## src/rtl/pipeline_ctrl.sv

```systemverilog
// Stall/flush sequencer for the 5-stage pipeline: load-use bubbles, branch flush,
// data-memory freeze and a watchdog that traps a memory that never acknowledges.
module pipeline_ctrl #(
    parameter int unsigned MEM_TIMEOUT = 255,
    parameter int unsigned CNT_W       = 16
) (
    input  logic             clk_i,
    input  logic             rst_i,
    input  logic [4:0]       ifid_rs_i,
    input  logic [4:0]       ifid_rt_i,
    input  logic             idex_memread_i,
    input  logic [4:0]       idex_rt_i,
    input  logic             branch_taken_i,
    input  logic             exmem_memread_i,
    input  logic             exmem_memwrite_i,
    input  logic             dmem_ack_i,
    output logic             dmem_req_o,
    output logic             pc_write_o,
    output logic             ifid_write_o,
    output logic             ifid_flush_o,
    output logic             idex_write_o,
    output logic             idex_bubble_o,
    output logic             exmem_write_o,
    output logic             memwb_bubble_o,
    output logic             timeout_o,
    output logic [CNT_W-1:0] stall_cnt_o
);

    localparam int unsigned WAIT_W = $clog2(MEM_TIMEOUT + 1);

    typedef enum logic [1:0] {
        ST_RUN      = 2'd0,
        ST_MEM_WAIT = 2'd1,
        ST_ERROR    = 2'd2
    } state_t;

    state_t            state_q;
    state_t            state_d;
    logic [WAIT_W-1:0] wait_q;
    logic [WAIT_W-1:0] wait_d;
    logic [CNT_W-1:0]  stall_cnt_q;
    logic              timeout_q;

    logic memop_c;
    logic load_use_hit_c;
    logic mem_stall_c;
    logic lu_stall_c;
    logic error_c;

    assign memop_c        = exmem_memread_i | exmem_memwrite_i;
    assign load_use_hit_c = idex_memread_i && (idex_rt_i != 5'd0) &&
                            ((idex_rt_i == ifid_rs_i) || (idex_rt_i == ifid_rt_i));

    // State, wait-state and stall counters
    always_ff @(posedge clk_i or posedge rst_i) begin
        if (rst_i) begin
            state_q     <= ST_RUN;
            wait_q      <= '0;
            stall_cnt_q <= '0;
            timeout_q   <= 1'b0;
        end else begin
            state_q <= state_d;
            wait_q  <= wait_d;
            if ((mem_stall_c || lu_stall_c) && (stall_cnt_q != {CNT_W{1'b1}})) begin
                stall_cnt_q <= stall_cnt_q + CNT_W'(1);
            end
            if (state_d == ST_ERROR) begin
                timeout_q <= 1'b1;
            end
        end
    end

    // Next state and pipeline controls; priority error > mem stall > load-use > branch
    always_comb begin
        state_d        = state_q;
        wait_d         = wait_q;
        mem_stall_c    = 1'b0;
        lu_stall_c     = 1'b0;
        error_c        = 1'b0;
        dmem_req_o     = 1'b0;
        pc_write_o     = 1'b1;
        ifid_write_o   = 1'b1;
        ifid_flush_o   = 1'b0;
        idex_write_o   = 1'b1;
        idex_bubble_o  = 1'b0;
        exmem_write_o  = 1'b1;
        memwb_bubble_o = 1'b0;

        case (state_q)
            ST_RUN: begin
                dmem_req_o = memop_c;
                if (memop_c && !dmem_ack_i) begin
                    mem_stall_c = 1'b1;
                    state_d     = ST_MEM_WAIT;
                    wait_d      = '0;
                end
            end
            ST_MEM_WAIT: begin
                dmem_req_o = 1'b1;
                if (dmem_ack_i) begin
                    state_d = ST_RUN;
                end else begin
                    mem_stall_c = 1'b1;
                    if (wait_q == WAIT_W'(MEM_TIMEOUT - 1)) begin
                        state_d = ST_ERROR;
                    end else begin
                        wait_d = wait_q + WAIT_W'(1);
                    end
                end
            end
            ST_ERROR: begin
                error_c = 1'b1;
            end
            default: begin
                state_d = ST_RUN;
                wait_d  = '0;
            end
        endcase

        if (error_c) begin
            dmem_req_o    = 1'b0;
            pc_write_o    = 1'b0;
            ifid_write_o  = 1'b0;
            idex_write_o  = 1'b0;
            exmem_write_o = 1'b0;
        end else if (mem_stall_c) begin
            pc_write_o     = 1'b0;
            ifid_write_o   = 1'b0;
            idex_write_o   = 1'b0;
            exmem_write_o  = 1'b0;
            memwb_bubble_o = 1'b1;
        end else if (load_use_hit_c) begin
            // Single bubble: next cycle the load has moved on to MEM
            lu_stall_c    = 1'b1;
            pc_write_o    = 1'b0;
            ifid_write_o  = 1'b0;
            idex_bubble_o = 1'b1;
        end else if (branch_taken_i) begin
            ifid_flush_o = 1'b1;
            pc_write_o   = 1'b1;
        end

        // Whole pipe held while reset is asserted; request dropped at once
        if (rst_i) begin
            dmem_req_o     = 1'b0;
            pc_write_o     = 1'b0;
            ifid_write_o   = 1'b0;
            ifid_flush_o   = 1'b0;
            idex_write_o   = 1'b0;
            idex_bubble_o  = 1'b0;
            exmem_write_o  = 1'b0;
            memwb_bubble_o = 1'b0;
        end
    end

    assign timeout_o   = timeout_q;
    assign stall_cnt_o = stall_cnt_q;

endmodule
```

## config.mk

```make
export PLATFORM = asap7
export DESIGN_NAME = pipeline_ctrl
export DESIGN_NICKNAME = d
export VERILOG_FILES = /design/src/rtl/pipeline_ctrl.sv
export SDC_FILE = /design/constraint.sdc
export NUM_CORES = 1
export LEC_CHECK = 0
export BUFFER_PORTS_ARGS = -buffer_cell BUFx2_ASAP7_75t_R
export CAP_MARGIN = 20
export CORE_ASPECT_RATIO = 0.75
export CORE_MARGIN = 1
export CORE_UTILIZATION = 40
export CORNER = BC
export DETAILED_ROUTE_END_ITERATION = 7
export HOLD_SLACK_MARGIN = 8.0
export SETUP_SLACK_MARGIN = 2.0
export SKIP_LAST_GASP = 1
export SYNTH_ARGS = -nofsm -noshare
export SYNTH_HDL_FRONTEND = slang
export SYNTH_SLANG_ARGS = --single-unit
```

## constraint.sdc

```tcl
# times in ps, capacitances in fF
create_clock -name clk_i -period 273 [get_ports clk_i]
set_clock_uncertainty 10 [all_clocks]
set_input_delay 40.95 -clock clk_i [delete_from_list [all_inputs] [get_ports clk_i]]
set_output_delay 40.95 -clock clk_i [all_outputs]
set_load 3 [all_outputs]
```

## asap7_excerpts/config.mk

```make
# Some lines of asap7/config.mk
# A value set with ?= is a default, which the design's own settings replace.
export DONT_USE_CELLS          = *x1p*_ASAP7* *xp*_ASAP7*
export DONT_USE_CELLS          += SDF* ICG*
export PLACE_DENSITY ?= 0.60
export MIN_ROUTING_LAYER       ?= M2
export MIN_CLK_ROUTING_LAYER   ?= M4
export MAX_ROUTING_LAYER       ?= M7
```

## asap7_excerpts/tech.lef

```lef
# Some lines of asap7/lef/asap7_tech_1x_201209.lef
LAYER M1
  TYPE ROUTING ;
  DIRECTION VERTICAL ;
  PITCH 0.036 ;
  WIDTH 0.018 ;
END M1
LAYER M2
  TYPE ROUTING ;
  DIRECTION HORIZONTAL ;
  WIDTH 0.018 ;
  PITCH 0.045 0.036 ;
END M2
LAYER M3
  TYPE ROUTING ;
  DIRECTION VERTICAL ;
  PITCH 0.036 ;
  WIDTH 0.018 ;
END M3
LAYER M4
  TYPE ROUTING ;
  DIRECTION HORIZONTAL ;
  PITCH 0.048 ;
  WIDTH 0.024 ;
END M4
LAYER M5
  TYPE ROUTING ;
  DIRECTION VERTICAL ;
  PITCH 0.048 ;
  WIDTH 0.024 ;
END M5
LAYER M6
  TYPE ROUTING ;
  DIRECTION HORIZONTAL ;
  PITCH 0.064 ;
  WIDTH 0.032 ;
END M6
LAYER M7
  TYPE ROUTING ;
  DIRECTION VERTICAL ;
  PITCH 0.064 ;
  WIDTH 0.032 ;
  TYPE ROUTING ;
  DIRECTION VERTICAL ;
END M7
# Some lines of asap7/lef/asap7sc7p5t_28_R_1x_220121a.lef
SITE asap7sc7p5t
  CLASS CORE ;
  SIZE 0.054 BY 0.270 ;
END asap7sc7p5t
```

## asap7_excerpts/setRC.tcl

```tcl
# Some lines of asap7/setRC.tcl
# kohm/um and fF/um, for estimates until the routed wires are extracted.
set_layer_rc -layer M2 -resistance 4.62311E-02 -capacitance 1.84542E-01
set_layer_rc -layer M3 -resistance 3.63251E-02 -capacitance 1.53955E-01
set_layer_rc -layer M4 -resistance 2.03083E-02 -capacitance 1.89434E-01
set_layer_rc -layer M5 -resistance 1.93005E-02 -capacitance 1.71593E-01
set_layer_rc -layer M6 -resistance 1.18619E-02 -capacitance 1.76146E-01
set_layer_rc -layer M7 -resistance 1.25311E-02 -capacitance 1.47030E-01
set_wire_rc -signal -resistance 3.23151E-02 -capacitance 1.73323E-01
set_wire_rc -clock -resistance 5.13971E-02 -capacitance 1.44549E-01
```

## asap7_excerpts/cells.lib

```liberty
/* Excerpt of the cell library that the flow read, with its values unchanged. Cells: for some kinds
   of gate, the type with the most total area after synthesis (run 1). It also covers part of the
   worst setup path after layout (run 1). Delay tables are given for some arcs of that path. The
   other tables are samples, cut to their first index points. All files have the units and
   conditions of the first. Everything else is left out. */
/* asap7/lib/NLDM/asap7sc7p5t_INVBUF_RVT_FF_nldm_220122.lib.gz */
library (asap7sc7p5t_INVBUF_RVT_FF_nldm_211120) {
  delay_model : table_lookup;
  capacitive_load_unit (1,ff);
  leakage_power_unit : "1pW";
  time_unit : "1ps";
  voltage_unit : "1V";
  nom_temperature : 0;
  nom_voltage : 0.77;
  operating_conditions (PVT_0P77V_0C) {
    process : 1;
    temperature : 0;
    voltage : 0.77;
  }
  cell (INVx1_ASAP7_75t_R) {
    area : 0.04374;
    leakage_power () {
      value : 32.6162;
    }
    pin (Y) {
      direction : output;
      function : "!A";
    }
    pin (A) {
      direction : input;
      capacitance : 0.683716;
    }
  }
}
/* asap7/lib/NLDM/asap7sc7p5t_OA_RVT_FF_nldm_211120.lib.gz */
library (asap7sc7p5t_OA_RVT_FF_nldm_211120) {
  cell (OA211x2_ASAP7_75t_R) {
    area : 0.11664;
    leakage_power () {
      value : 109.87;
    }
    pin (Y) {
      direction : output;
      function : "(A1 * B * C) + (A2 * B * C)";
    }
    pin (A1) {
      direction : input;
      capacitance : 0.541166;
    }
    pin (A2) {
      direction : input;
      capacitance : 0.570419;
    }
    pin (B) {
      direction : input;
      capacitance : 0.437017;
    }
    pin (C) {
      direction : input;
      capacitance : 0.447261;
    }
  }
}
/* asap7/lib/NLDM/asap7sc7p5t_SIMPLE_RVT_FF_nldm_211120.lib.gz */
library (asap7sc7p5t_SIMPLE_RVT_FF_nldm_250407) {
  lu_table_template (delay_template_7x7) {
    variable_1 : input_net_transition;
    variable_2 : total_output_net_capacitance;
  }
  cell (NAND2x1_ASAP7_75t_R) {
    area : 0.08748;
    pin (Y) {
      direction : output;
      function : "(!A) + (!B)";
      timing () {
        related_pin : "A";
        timing_sense : negative_unate;
        timing_type : combinational;
        cell_rise (delay_template_7x7) {
          index_1 ("5, 10, 20, 40, 80, 160, 320");
          index_2 ("0.72, 1.44, 2.88, 5.76, 11.52, 23.04, 46.08");
          values ( \
            "7.75494, 9.7572, 13.6493, 21.2951, 36.4812, 66.7706, 127.311", \
            "9.39398, 11.4082, 15.3268, 23.0008, 38.2052, 68.507, 129.047", \
            "12.2943, 14.6909, 18.764, 26.4519, 41.6977, 72.0438, 132.584", \
            "16.4925, 19.5726, 24.8797, 33.49, 48.736, 79.0879, 139.679", \
            "22.6271, 26.6672, 33.6571, 44.9163, 62.784, 93.2773, 153.858", \
            "31.9254, 37.2873, 46.4897, 61.2265, 84.8613, 121.191, 182.38", \
            "47.13, 54.009, 65.6682, 85.2453, 116.418, 164.373, 238.201" \
          );
        }
      }
    }
    pin (A) {
      direction : input;
      capacitance : 1.07898;
    }
    pin (B) {
      direction : input;
      capacitance : 1.08055;
    }
  }
  cell (XOR2x2_ASAP7_75t_R) {
    area : 0.16038;
    cell_leakage_power : 157.72;
    leakage_power () {
      value : 157.72;
    }
    pin (Y) {
      direction : output;
      function : "(A * !B) + (!A * B)";
    }
    pin (A) {
      direction : input;
      capacitance : 0.995826;
    }
    pin (B) {
      direction : input;
      capacitance : 1.08174;
    }
  }
}
/* asap7/lib/NLDM/asap7sc7p5t_SEQ_RVT_FF_nldm_220123.lib */
library (asap7sc7p5t_SEQ_RVT_FF_nldm_220123) {
  lu_table_template (delay_template_7x7) {
    variable_1 : input_net_transition;
    variable_2 : total_output_net_capacitance;
  }
  power_lut_template (passive_power_template_7x1) {
    variable_1 : input_transition_time;
  }
  cell (DFFASRHQNx1_ASAP7_75t_R) {
    area : 0.37908;
    leakage_power () {
      value : 190.671;
    }
    pin (QN) {
      direction : output;
      function : "IQN";
      timing () {
        related_pin : "CLK";
        timing_sense : non_unate;
        timing_type : rising_edge;
        cell_fall (delay_template_7x7) {
          index_1 ("5, 10, 20, 40, 80, 160, 320");
          index_2 ("0.72, 1.44, 2.88, 5.76, 11.52, 23.04, 46.08");
          values ( \
            "36.5224, 40.4407, 46.7566, 56.3899, 71.9257, 99.6584, 153.253", \
            "38.0546, 41.9779, 48.2945, 57.9249, 73.4601, 101.169, 154.744", \
            "40.8568, 44.7739, 51.0991, 60.73, 76.2625, 103.966, 157.508", \
            "45.0069, 48.9207, 55.2367, 64.8754, 80.4174, 108.155, 161.747", \
            "50.5199, 54.4289, 60.7485, 70.3828, 85.9414, 113.695, 167.257", \
            "57.7569, 61.6462, 67.9493, 77.5765, 93.1119, 120.851, 174.49", \
            "66.8251, 70.6945, 76.9778, 86.5942, 102.135, 129.85, 183.41" \
          );
        }
      }
    }
    pin (CLK) {
      direction : input;
      capacitance : 0.503152;
      internal_power () {
        when : "(!D * !RESETN * !SETN * !QN)";
        rise_power (passive_power_template_7x1) {
          index_1 ("5, 10");
          values ( \
            "0.3345, 0.32966" \
          );
        }
      }
    }
    pin (D) {
      direction : input;
      capacitance : 0.623429;
    }
    pin (RESETN) {
      direction : input;
      capacitance : 0.802909;
    }
    pin (SETN) {
      direction : input;
      capacitance : 1.16446;
    }
    ff (IQN,IQNN) {
      clear : "!SETN";
      clocked_on : "CLK";
      next_state : "!D";
      preset : "!RESETN";
    }
  }
}
```

---- Cells and area after synthesis (run 1), for the excerpt's cell types ----
instances and area
  cell type                      count  area of all instances (µm²)
  DFFASRHQNx1                    27     10.235
  XOR2x2                         12     1.925
  OA211x2                        14     1.633
  INVx1                          27     1.181
  NAND2x1                        3      0.262
  types not in the excerpt (22)  87     9.550
  all cells                      170    24.786

---- Cell delays on the worst setup path of the routed design (run 1) ----
Loads are pin plus wire capacitance. Wire resistance can move a delay away from a plain table lookup.
start of the path
  kind .................................... register to output
  launch clock arrival .................... 36.9 ps
arc by arc
  cell type    arc      edge in and out  wire delay to the input (ps)  input slew (ps)  fanout  load (fF)  cell delay (ps)
  DFFASRHQNx1  CLK->QN  rise->fall       0.0                           33.6             7       5.46       62.0
  NAND2x1      A->Y     fall->rise       1.0                           41.1             3       2.06       22.0
  AND2x2       A->Y     rise->rise       0.1                           24.6             2       2.28       19.4
  NOR3x1       C->Y     rise->fall       0.2                           11.3             5       3.50       18.1
  OA211x2      B->Y     fall->fall       0.6                           26.2             1       0.59       30.8
  BUFx2        A->Y     fall->fall       0.0                           9.0              1       3.32       17.3
end of the path
  arrival time ............................ 208.9 ps
  required time ........................... 222.1 ps
  slack ................................... 13.2 ps

==> results.json, run 1 <==
{
  "status": "finished clean",
  "pre_cts_ws_ps": 19.30,
  "power.switching_uw": 82.78,
  "synthSimpleGateAreaFrac": 0.1818,
  "clk_path_buf_depth": 2,
  "wl_m3_um": 183,
  "synthAdderAreaFrac": 0,
  "dr.first_iter.drc_count": 32,
  "ios": 47,
  "cts_hold_buf": 0,
  "die_x_um": 11.09,
  "ys_warn_count": 1,
  "synth_area_leaders": "DFFASRHQNx1, XOR2x2, OA211x2, XNOR2x1, INVx1",
  "fin_total_pwr_uw": 249.4,
  "dp_hpwl_um": 365.4,
  "route.top_layer_used": "M5",
  "cp_max_fo": 7,
  "fin_setup_tns_ps": 0,
  "ys.flop_type": "DFFASRHQNx1",
  "grt_max_degree": 28,
  "fin_area_um2": 31.61,
  "place.gp.congestion": 0.5177,
  "slew_viol_final": 0,
  "postRouteAntennaNets": 0,
  "drt_wl_total_um": 452,
  "fin_nets": 276,
  "p_leak_nw": 20.69,
  "core_area_um2": 58.44,
  "cellPowerDensity_nw_per_um2": 7889,
  "synth_top_area_cell": "DFFASRHQNx1",
  "relSlewSlack": 0.8097,
  "fillers": 339,
  "cts_buffers": 3,
  "holdWs_ps": 16.88,
  "grt_pass1_vias": 1661,
  "layout-drive-gt1-share": 0.4150,
  "cts_max_level": 1,
  "synth_seq_area_share": 0.4129,
  "cts_resized": 0,
  "period_share": 0.9517,
  "drc": 0,
  "grt_pass1_wl_um": 754,
  "hold_path_class": "in2async",
  "initial_utilization": 0.4241,
  "fin_util": 0.5409,
  "power_frac_comb": 0.230,
  "switching_share": 0.3320,
  "areaGrowthSynthToFinish_pct": 27.53,
  "clkTransAtPathRegs_ps": 37,
  "worstPathArrival_ps": 209,
  "synth_xor_area_frac": 0.1541,
  "worstSetupStartpointType": "flop",
  "cts-root-buf": "BUFx2",
  "yosys-top-cells-count": "DFFASRHQNx1, INVx1, OA211x2",
  "synth_cell_types": 27,
  "vdd_drop_max_v": 0.002552,
  "die_height_um": 8.817,
  "clk_latency_ps": 39,
  "via_per_inst": 5.844,
  "m4_length_um": 59,
  "p_int_uw": 166.6,
  "grt-ovfl-total": 0,
  "syn_area_um2": 24.79,
  "synth_comb_area_leader": "simple AND/OR/NAND/NOR gates",
  "syn_inst": 170,
  "cts_tree": "done",
  "dp.cells": 296,
  "final_cells": 301,
  "hold_viol": 0,
  "max_cap_violations": 0,
  "dr.pass1.iters": 3,
  "place_area_um2": 31.22,
  "synth_compound_area_frac": 0.1776,
  "wl_per_cell_um": 1.502,
  "drt-m2-wl_um": 194,
  "fmax_mhz": 3849,
  "clock-sinks": 27,
  "yosysTopAreaCellShare": 0.4129,
  "ys_ff_latch": 27,
  "fin_crit_ps": 259.8,
  "postCtsSetupRepairBufs": 0,
  "seqPwrFrac": 0.506,
  "setup_viol": 0,
  "worstMarginPinSlew_ps": 60.90,
  "ff2ff_setup_slack_ps": 14,
  "p_clk_frac": 0.264,
  "rsz0062_at_grt": "false",
  "cp-end-kind": "primary output",
  "vias": 1759,
  "num_antenna_cells": 0,
  "async_flop_share": 1.000,
  "globalRouteTotalUtil": 0.05959,
  "io_buffer_count": 46,
  "worstSetupPathType": "reg2out",
  "worstPathRequired_ps": 222,
  "design.die.area_um2": 97.77,
  "num_rows": 24,
  "syn_area_per_cell_um2": 0.1458,
  "setup_ws_ps": 13.17
}
## power groups by stage
stage / clock, mW / combinational (mW) / sequential (mW)
finish: 0.0657 / 0.0574 / 0.126
global route: 0.0727 / 0.0601 / 0.127
CTS: 0.0681 / 0.0577 / 0.126
detailed placement: 0 / 0.0576 / 0.130
global placement: 0 / 0.0572 / 0.130
floorplan: 0 / 0.0433 / 0.129
## worst paths after layout
kind                                             from                           to  cells after the start
max                              state_q[0]$_DFF_PP0_                 ifid_flush_o                      5
min                                             rst_i        wait_q[6]$_DFFE_PP0P_                      3
max reg2reg                stall_cnt_o[4]$_DFFE_PP0P_  stall_cnt_o[11]$_DFFE_PP0P_                      5
min reg2reg                stall_cnt_o[7]$_DFFE_PP0P_   stall_cnt_o[7]$_DFFE_PP0P_                      1
max in group asynchronous                       rst_i   stall_cnt_o[6]$_DFFE_PP0P_                      3
min in group clk_i                         dmem_ack_i        wait_q[0]$_DFFE_PP0P_                      3
## flip-flops by register name (all words and copies together) (netlist names)
signal       count
state_q          2
timeout_o        1
wait_q           8
stall_cnt_o     16
## cells in the final DEF (no fill, tap or decap), types with 8 or more instances in the layout
cell and n:
OA211x2 14, OAI21x1 10, XNOR2x1 9, XOR2x2 12
TIEHIx1 27, INVx1 27, BUFx3 14, BUFx2 49
DFFASRHQNx1 27, OR3x1 8, NOR2x1 11
## per-layer routing
metal	vias to the layer above	GRT usage
M7	-	0
M6	0	0
M5	0	0.01750
M4	16	0.04079
M3	95	0.09587
M2	947	0.1416
M1	701	-
## critical path, cell delays in order (launching register included)
cell	delay, ps
DFFASRHQNx1	62
NAND2x1	22
AND2x2	19
NOR3x1	18
OA211x2	31
BUFx2	17
## area by class of cell
type / instances / area (µm²) / area share
inverter: 27 / 1.181 / 0.03736
timing repair buffer: 60 / 4.578 / 0.1448
tie: 27 / 1.181 / 0.03736
clock inverter: 1 / 0.08748 / 0.002768
clock buffer: 3 / 0.2187 / 0.006919
sequential: 27 / 10.24 / 0.3238
multi-input combinational: 108 / 12.73 / 0.4027
tap: 48 / 1.400 / 0.04428
## kinds of logic after synthesis
logic type | Yosys count
simple gates | 48
compound gates | 37
buf+inv | 34
flops | 27
xor+xnor | 23
other cells | 1
Power figures use the tool's default switching activity.
==> inputs of run 2 (changes only) <==
BUFFER_PORTS_ARGS = -buffer_cell BUFx3_ASAP7_75t_R   (was -buffer_cell BUFx2_ASAP7_75t_R)
CTS_BUF_LIST = BUFx8_ASAP7_75t_R   (was not set)
==> results.json, run 2 (synthesis gave the netlist of run 1 again) <==
{
  "m4_length_um": 53,
  "drt-m2-wl_um": 206,
  "dp.cells": 296,
  "hold_viol": 0,
  "setup_viol": 0,
  "worstPathArrival_ps": 209,
  "pre_cts_ws_ps": 18.78,
  "cp_max_fo": 6,
  "layout-drive-gt1-share": 0.4150,
  "layout_common_cells": "BUFx3, INVx1, DFFASRHQNx1, TIEHIx1, OA211x2",
  "rsz0062_at_grt": "false",
  "fin_nets": 276,
  "areaGrowthSynthToFinish_pct": 31.41,
  "postCtsSetupRepairBufs": 0,
  "drt_wl_total_um": 457,
  "clk_path_buf_depth": 2,
  "dr.pass1.iters": 3,
  "num_antenna_cells": 0,
  "holdWs_ps": 7.126,
  "place.gp.congestion": 0.5261,
  "worstMarginPinSlew_ps": 59.63,
  "cp.depth": 6,
  "clkTransAtPathRegs_ps": 14,
  "dr.first_iter.drc_count": 36,
  "clock-sinks": 27,
  "layout_commonest_cell": "BUFx3",
  "grt_pass1_wl_um": 768,
  "worstSetupStartpointType": "flop",
  "vias": 1783,
  "rr_endpoint": "stall_cnt_o[11]$_DFFE_PP0P_",
  "cts_buffers": 3,
  "cts_max_level": 1,
  "worstRegToRegCells": 5,
  "wl_per_cell_um": 1.518,
  "globalRouteTotalUtil": 0.06030,
  "num_rows": 24,
  "cpPeakStageDelay_ps": 55,
  "drc": 0,
  "fmax_mhz": 3846,
  "fin_setup_tns_ps": 0,
  "dp_hpwl_um": 366.8,
  "relSlewSlack": 0.8136,
  "largest_register_ffs": 16,
  "cts_tree": "done",
  "critPathCapture": "ifid_flush_o",
  "clk_latency_ps": 36,
  "path_cells": "INVx1 -> NOR2x1 -> AND2x2 -> NOR3x1 -> OA211x2 -> BUFx3",
  "cellPowerDensity_nw_per_um2": 8922,
  "r2r_start": "stall_cnt_o[7]$_DFFE_PP0P_",
  "critPathLaunch": "state_q[1]$_DFF_PP0_",
  "die_height_um": 8.817,
  "grt-ovfl-total": 0,
  "io_buffer_count": 46,
  "worstPathRequired_ps": 222,
  "core_area_um2": 58.44,
  "via_per_inst": 5.924,
  "p_leak_nw": 22.44,
  "status": "finished clean",
  "route.top_layer_used": "M5",
  "design.die.area_um2": 97.77,
  "worst_path_dominant_cell_family": "flip-flops",
  "die_x_um": 11.09,
  "cts-root-buf": "BUFx8",
  "max_cap_violations": 0,
  "critPathBufInv": 2,
  "ff2ff_setup_slack_ps": 17,
  "fin_total_pwr_uw": 290.6,
  "grt_max_degree": 26,
  "hold_path_class": "in2async",
  "initial_utilization": 0.4241,
  "grt_pass1_vias": 1633,
  "cp-end-kind": "primary output",
  "worstSetupPathType": "reg2out",
  "ios": 47,
  "wl_m3_um": 180,
  "crit_path_top_delay_cell": "DFFASRHQNx1",
  "fin_crit_ps": 260.0,
  "final_cells": 301,
  "period_share": 0.9524,
  "postRouteAntennaNets": 0,
  "slew_viol_final": 0,
  "setup_ws_ps": 12.99,
  "vdd_drop_max_v": 0.003917
}
## run 2: cell count changes in the layout (fill, tap and decap cells not counted)
| cell | change |
|---|---|
| BUFx2 | -48 |
| BUFx3 | +45 |
| BUFx8 | +3 |
## run 2: layout make-up
class                   count  area (µm²)
tie cells                  27       1.181
inverters                  27       1.181
clock buffers               3      0.5249
repair buffers             60       5.234
clock inverters             1     0.08748
multi-input cells         108       12.73
flip-flops and latches     27       10.24
well taps                  48       1.400
fillers                   316       25.86
## run 2: power breakdown
part / internal (mW) / switching, mW
Clock: 0.0524 / 0.0491
Combinational: 0.0335 / 0.0286
Sequential: 0.120 / 0.00676
Total: 0.206 / 0.0845
## run 2: worst min-delay path by stage
stage          cells after the start                           to  slack [ps]
6_report                           3         state_q[1]$_DFF_PP0_           7
5_1_grt                            3         state_q[1]$_DFF_PP0_           8
4_1_cts                            3         state_q[1]$_DFF_PP0_           8
3_5_place_dp                       1   stall_cnt_o[7]$_DFFE_PP0P_          32
3_3_place_gp                       1   stall_cnt_o[7]$_DFFE_PP0P_          31
2_1_floorplan                      1  stall_cnt_o[15]$_DFFE_PP0P_          30
## run 2: worst register-to-register path, delay by kind of cell, from the launching register on
| kind | cells | stage delay (ps) |
|---|---|---|
| xor+xnor | 1 | 22 |
| compound gates | 1 | 42 |
| simple gates | 3 | 119 |
| flops | 1 | 51 |
## run 2: metrics by stage
stage / utilization / area, µm²
finish: 0.5574 / 32.57
global route: 0.5574 / 32.57
CTS: 0.5574 / 32.57
detailed placement: 0.5457 / 31.89
global placement: 0.5457 / 31.89
floorplan: - / 25.92
## run 2: timing repair
action / CTS / global route
hold buffers: 1 / 0
endpoints found under the hold margin: 2 / 0
gates resized for setup: 0 / 0
## run 2: metal layers
layer  vias to the layer above  global-route usage
M1                         699                   -
M2                         964              0.1481
M3                         100             0.09555
M4                          20             0.03585
M5                           0             0.01969
M6                           0                   0
M7                           -                   0
==> inputs of run 3 (changes only) <==
CTS_BUF_LIST = not set   (was BUFx8_ASAP7_75t_R)
==> results.json, run 3 (synthesis gave the netlist of run 1 again) <==
{
  "p_leak_nw": 22.32,
  "grt_max_degree": 26,
  "initial_utilization": 0.4241,
  "globalRouteTotalUtil": 0.06045,
  "clk_path_buf_depth": 2,
  "design.die.area_um2": 97.77,
  "setup_viol": 0,
  "wl_per_cell_um": 1.515,
  "vdd_drop_max_v": 0.002429,
  "largest_register_ffs": 16,
  "cts_max_level": 1,
  "worst_path_dominant_cell_family": "flip-flops",
  "io_buffer_count": 46,
  "grt_pass1_vias": 1632,
  "clk_latency_ps": 40,
  "dr.pass1.iters": 2,
  "worstSetupPathType": "reg2out",
  "fillers": 322,
  "max_cap_violations": 0,
  "num_antenna_cells": 0,
  "hold_viol": 0,
  "cts_buffers": 3,
  "cts-root-buf": "BUFx2",
  "cts_tree": "done",
  "critPathBufInv": 1,
  "postRouteAntennaNets": 0,
  "fin_nets": 278,
  "crit_path_top_delay_cell": "DFFASRHQNx1",
  "die_height_um": 8.817,
  "cts_resized": 0,
  "worstPathArrival_ps": 209,
  "place.gp.congestion": 0.5261,
  "period_share": 0.9520,
  "drc": 0,
  "place_area_um2": 31.89,
  "status": "finished clean",
  "worstPathRequired_ps": 222,
  "fmax_mhz": 3848,
  "num_rows": 24,
  "grt-ovfl-total": 0,
  "areaGrowthSynthToFinish_pct": 30.82,
  "cellPowerDensity_nw_per_um2": 7834,
  "grt_pass1_wl_um": 766,
  "cp_max_fo": 7,
  "layout_commonest_cell": "BUFx3",
  "rsz0062_at_grt": "false",
  "ios": 47,
  "slew_viol_final": 0,
  "fin_area_um2": 32.43,
  "layout-drive-gt1-share": 0.4196,
  "clock-sinks": 27,
  "dp_hpwl_um": 366.8,
  "cpPeakStageDelay_ps": 62,
  "hold_path_class": "in2async",
  "vias": 1792,
  "relSlewSlack": 0.8099,
  "core_area_um2": 58.44,
  "die_x_um": 11.09,
  "final_cells": 303,
  "drt_wl_total_um": 459,
  "via_per_inst": 5.914,
  "layout_common_cells": "BUFx3, INVx1, DFFASRHQNx1, TIEHIx1, OA211x2",
  "cp-end-kind": "primary output",
  "dr.first_iter.drc_count": 51,
  "worstSetupStartpointType": "flop",
  "worstMarginPinSlew_ps": 60.83,
  "path_cells": "NAND2x1 -> AND2x2 -> NOR3x1 -> OA211x2 -> BUFx3",
  "fin_setup_tns_ps": 0,
  "dp.cells": 296,
  "fin_crit_ps": 259.9,
  "clkTransAtPathRegs_ps": 34
}
-- run 3: cell count changes in the layout (fill, tap and decap cells not counted) --
cell	delta
BUFx2	+4
BUFx8	-3
BUFx3	+1
-- run 3: what timing repair did --
action	CTS	global route
hold buffers	2	0
setup endpoints to repair	0	1
endpoints found under the hold margin	2	0
setup buffers	0	1
-- run 3: final timing paths --
kind / start / endpoint / slack (ps) / cells past startpoint
min in group clk_i: dmem_ack_i / wait_q[0]$_DFFE_PP0P_ / 18 / 3
setup reg to reg: stall_cnt_o[4]$_DFFE_PP0P_ / stall_cnt_o[11]$_DFFE_PP0P_ / 15 / 5
hold reg to reg: stall_cnt_o[7]$_DFFE_PP0P_ / stall_cnt_o[7]$_DFFE_PP0P_ / 32 / 1
setup / recovery: state_q[0]$_DFF_PP0_ / ifid_flush_o / 13 / 5
hold / removal: rst_i / state_q[1]$_DFF_PP0_ / 13 / 4
max in group asynchronous: rst_i / wait_q[6]$_DFFE_PP0P_ / 187 / 5
-- run 3: through the flow --
step | hold slack [ps] | worst slack [ps] | util | power, mW
detailed placement | 32.34 | 18.78 | 0.5457 | 0.1916
floorplan | 29.72 | 22.01 | - | 0.1726
global placement | 31.50 | 22.24 | 0.5457 | 0.1916
finish | 12.92 | 13.11 | 0.5549 | 0.2540
CTS | 11.93 | 5.254 | 0.5534 | 0.2568
global route | 11.34 | 3.079 | 0.5549 | 0.2639
-- run 3: cell type report --
type | instances | area [µm²] | share of cell area
Timing Repair Buffer | 62 | 5.395 | 0.1664
Clock inverter | 1 | 0.08748 | 0.002698
Inverter | 27 | 1.181 | 0.03642
Sequential cell | 27 | 10.24 | 0.3156
Clock buffer | 3 | 0.2187 | 0.006745
Multi-Input combinational cell | 108 | 12.73 | 0.3925
Tie cell | 27 | 1.181 | 0.03642
Tap cell | 48 | 1.400 | 0.04317
-- run 3: per-layer routing --
layer / up-vias / GRT usage / wire, µm
M1: 704 / - / -
M7: - / 0 / 0
M4: 19 / 0.03708 / 53
M5: 0 / 0.02231 / 19
M3: 98 / 0.09264 / 179
M6: 0 / 0 / 0
M2: 971 / 0.1488 / 207
-- run 3: power by group --
part	internal, mW	switching [mW]
clock network	0.0178	0.0476
registers	0.119	0.00677
logic	0.0338	0.0287
total	0.171	0.0830
-- run 3: tightest hold or removal path, cell delays in order --
cell	delay, ps
BUFx2	11
BUFx3	12
BUFx2	12
INVx1	12
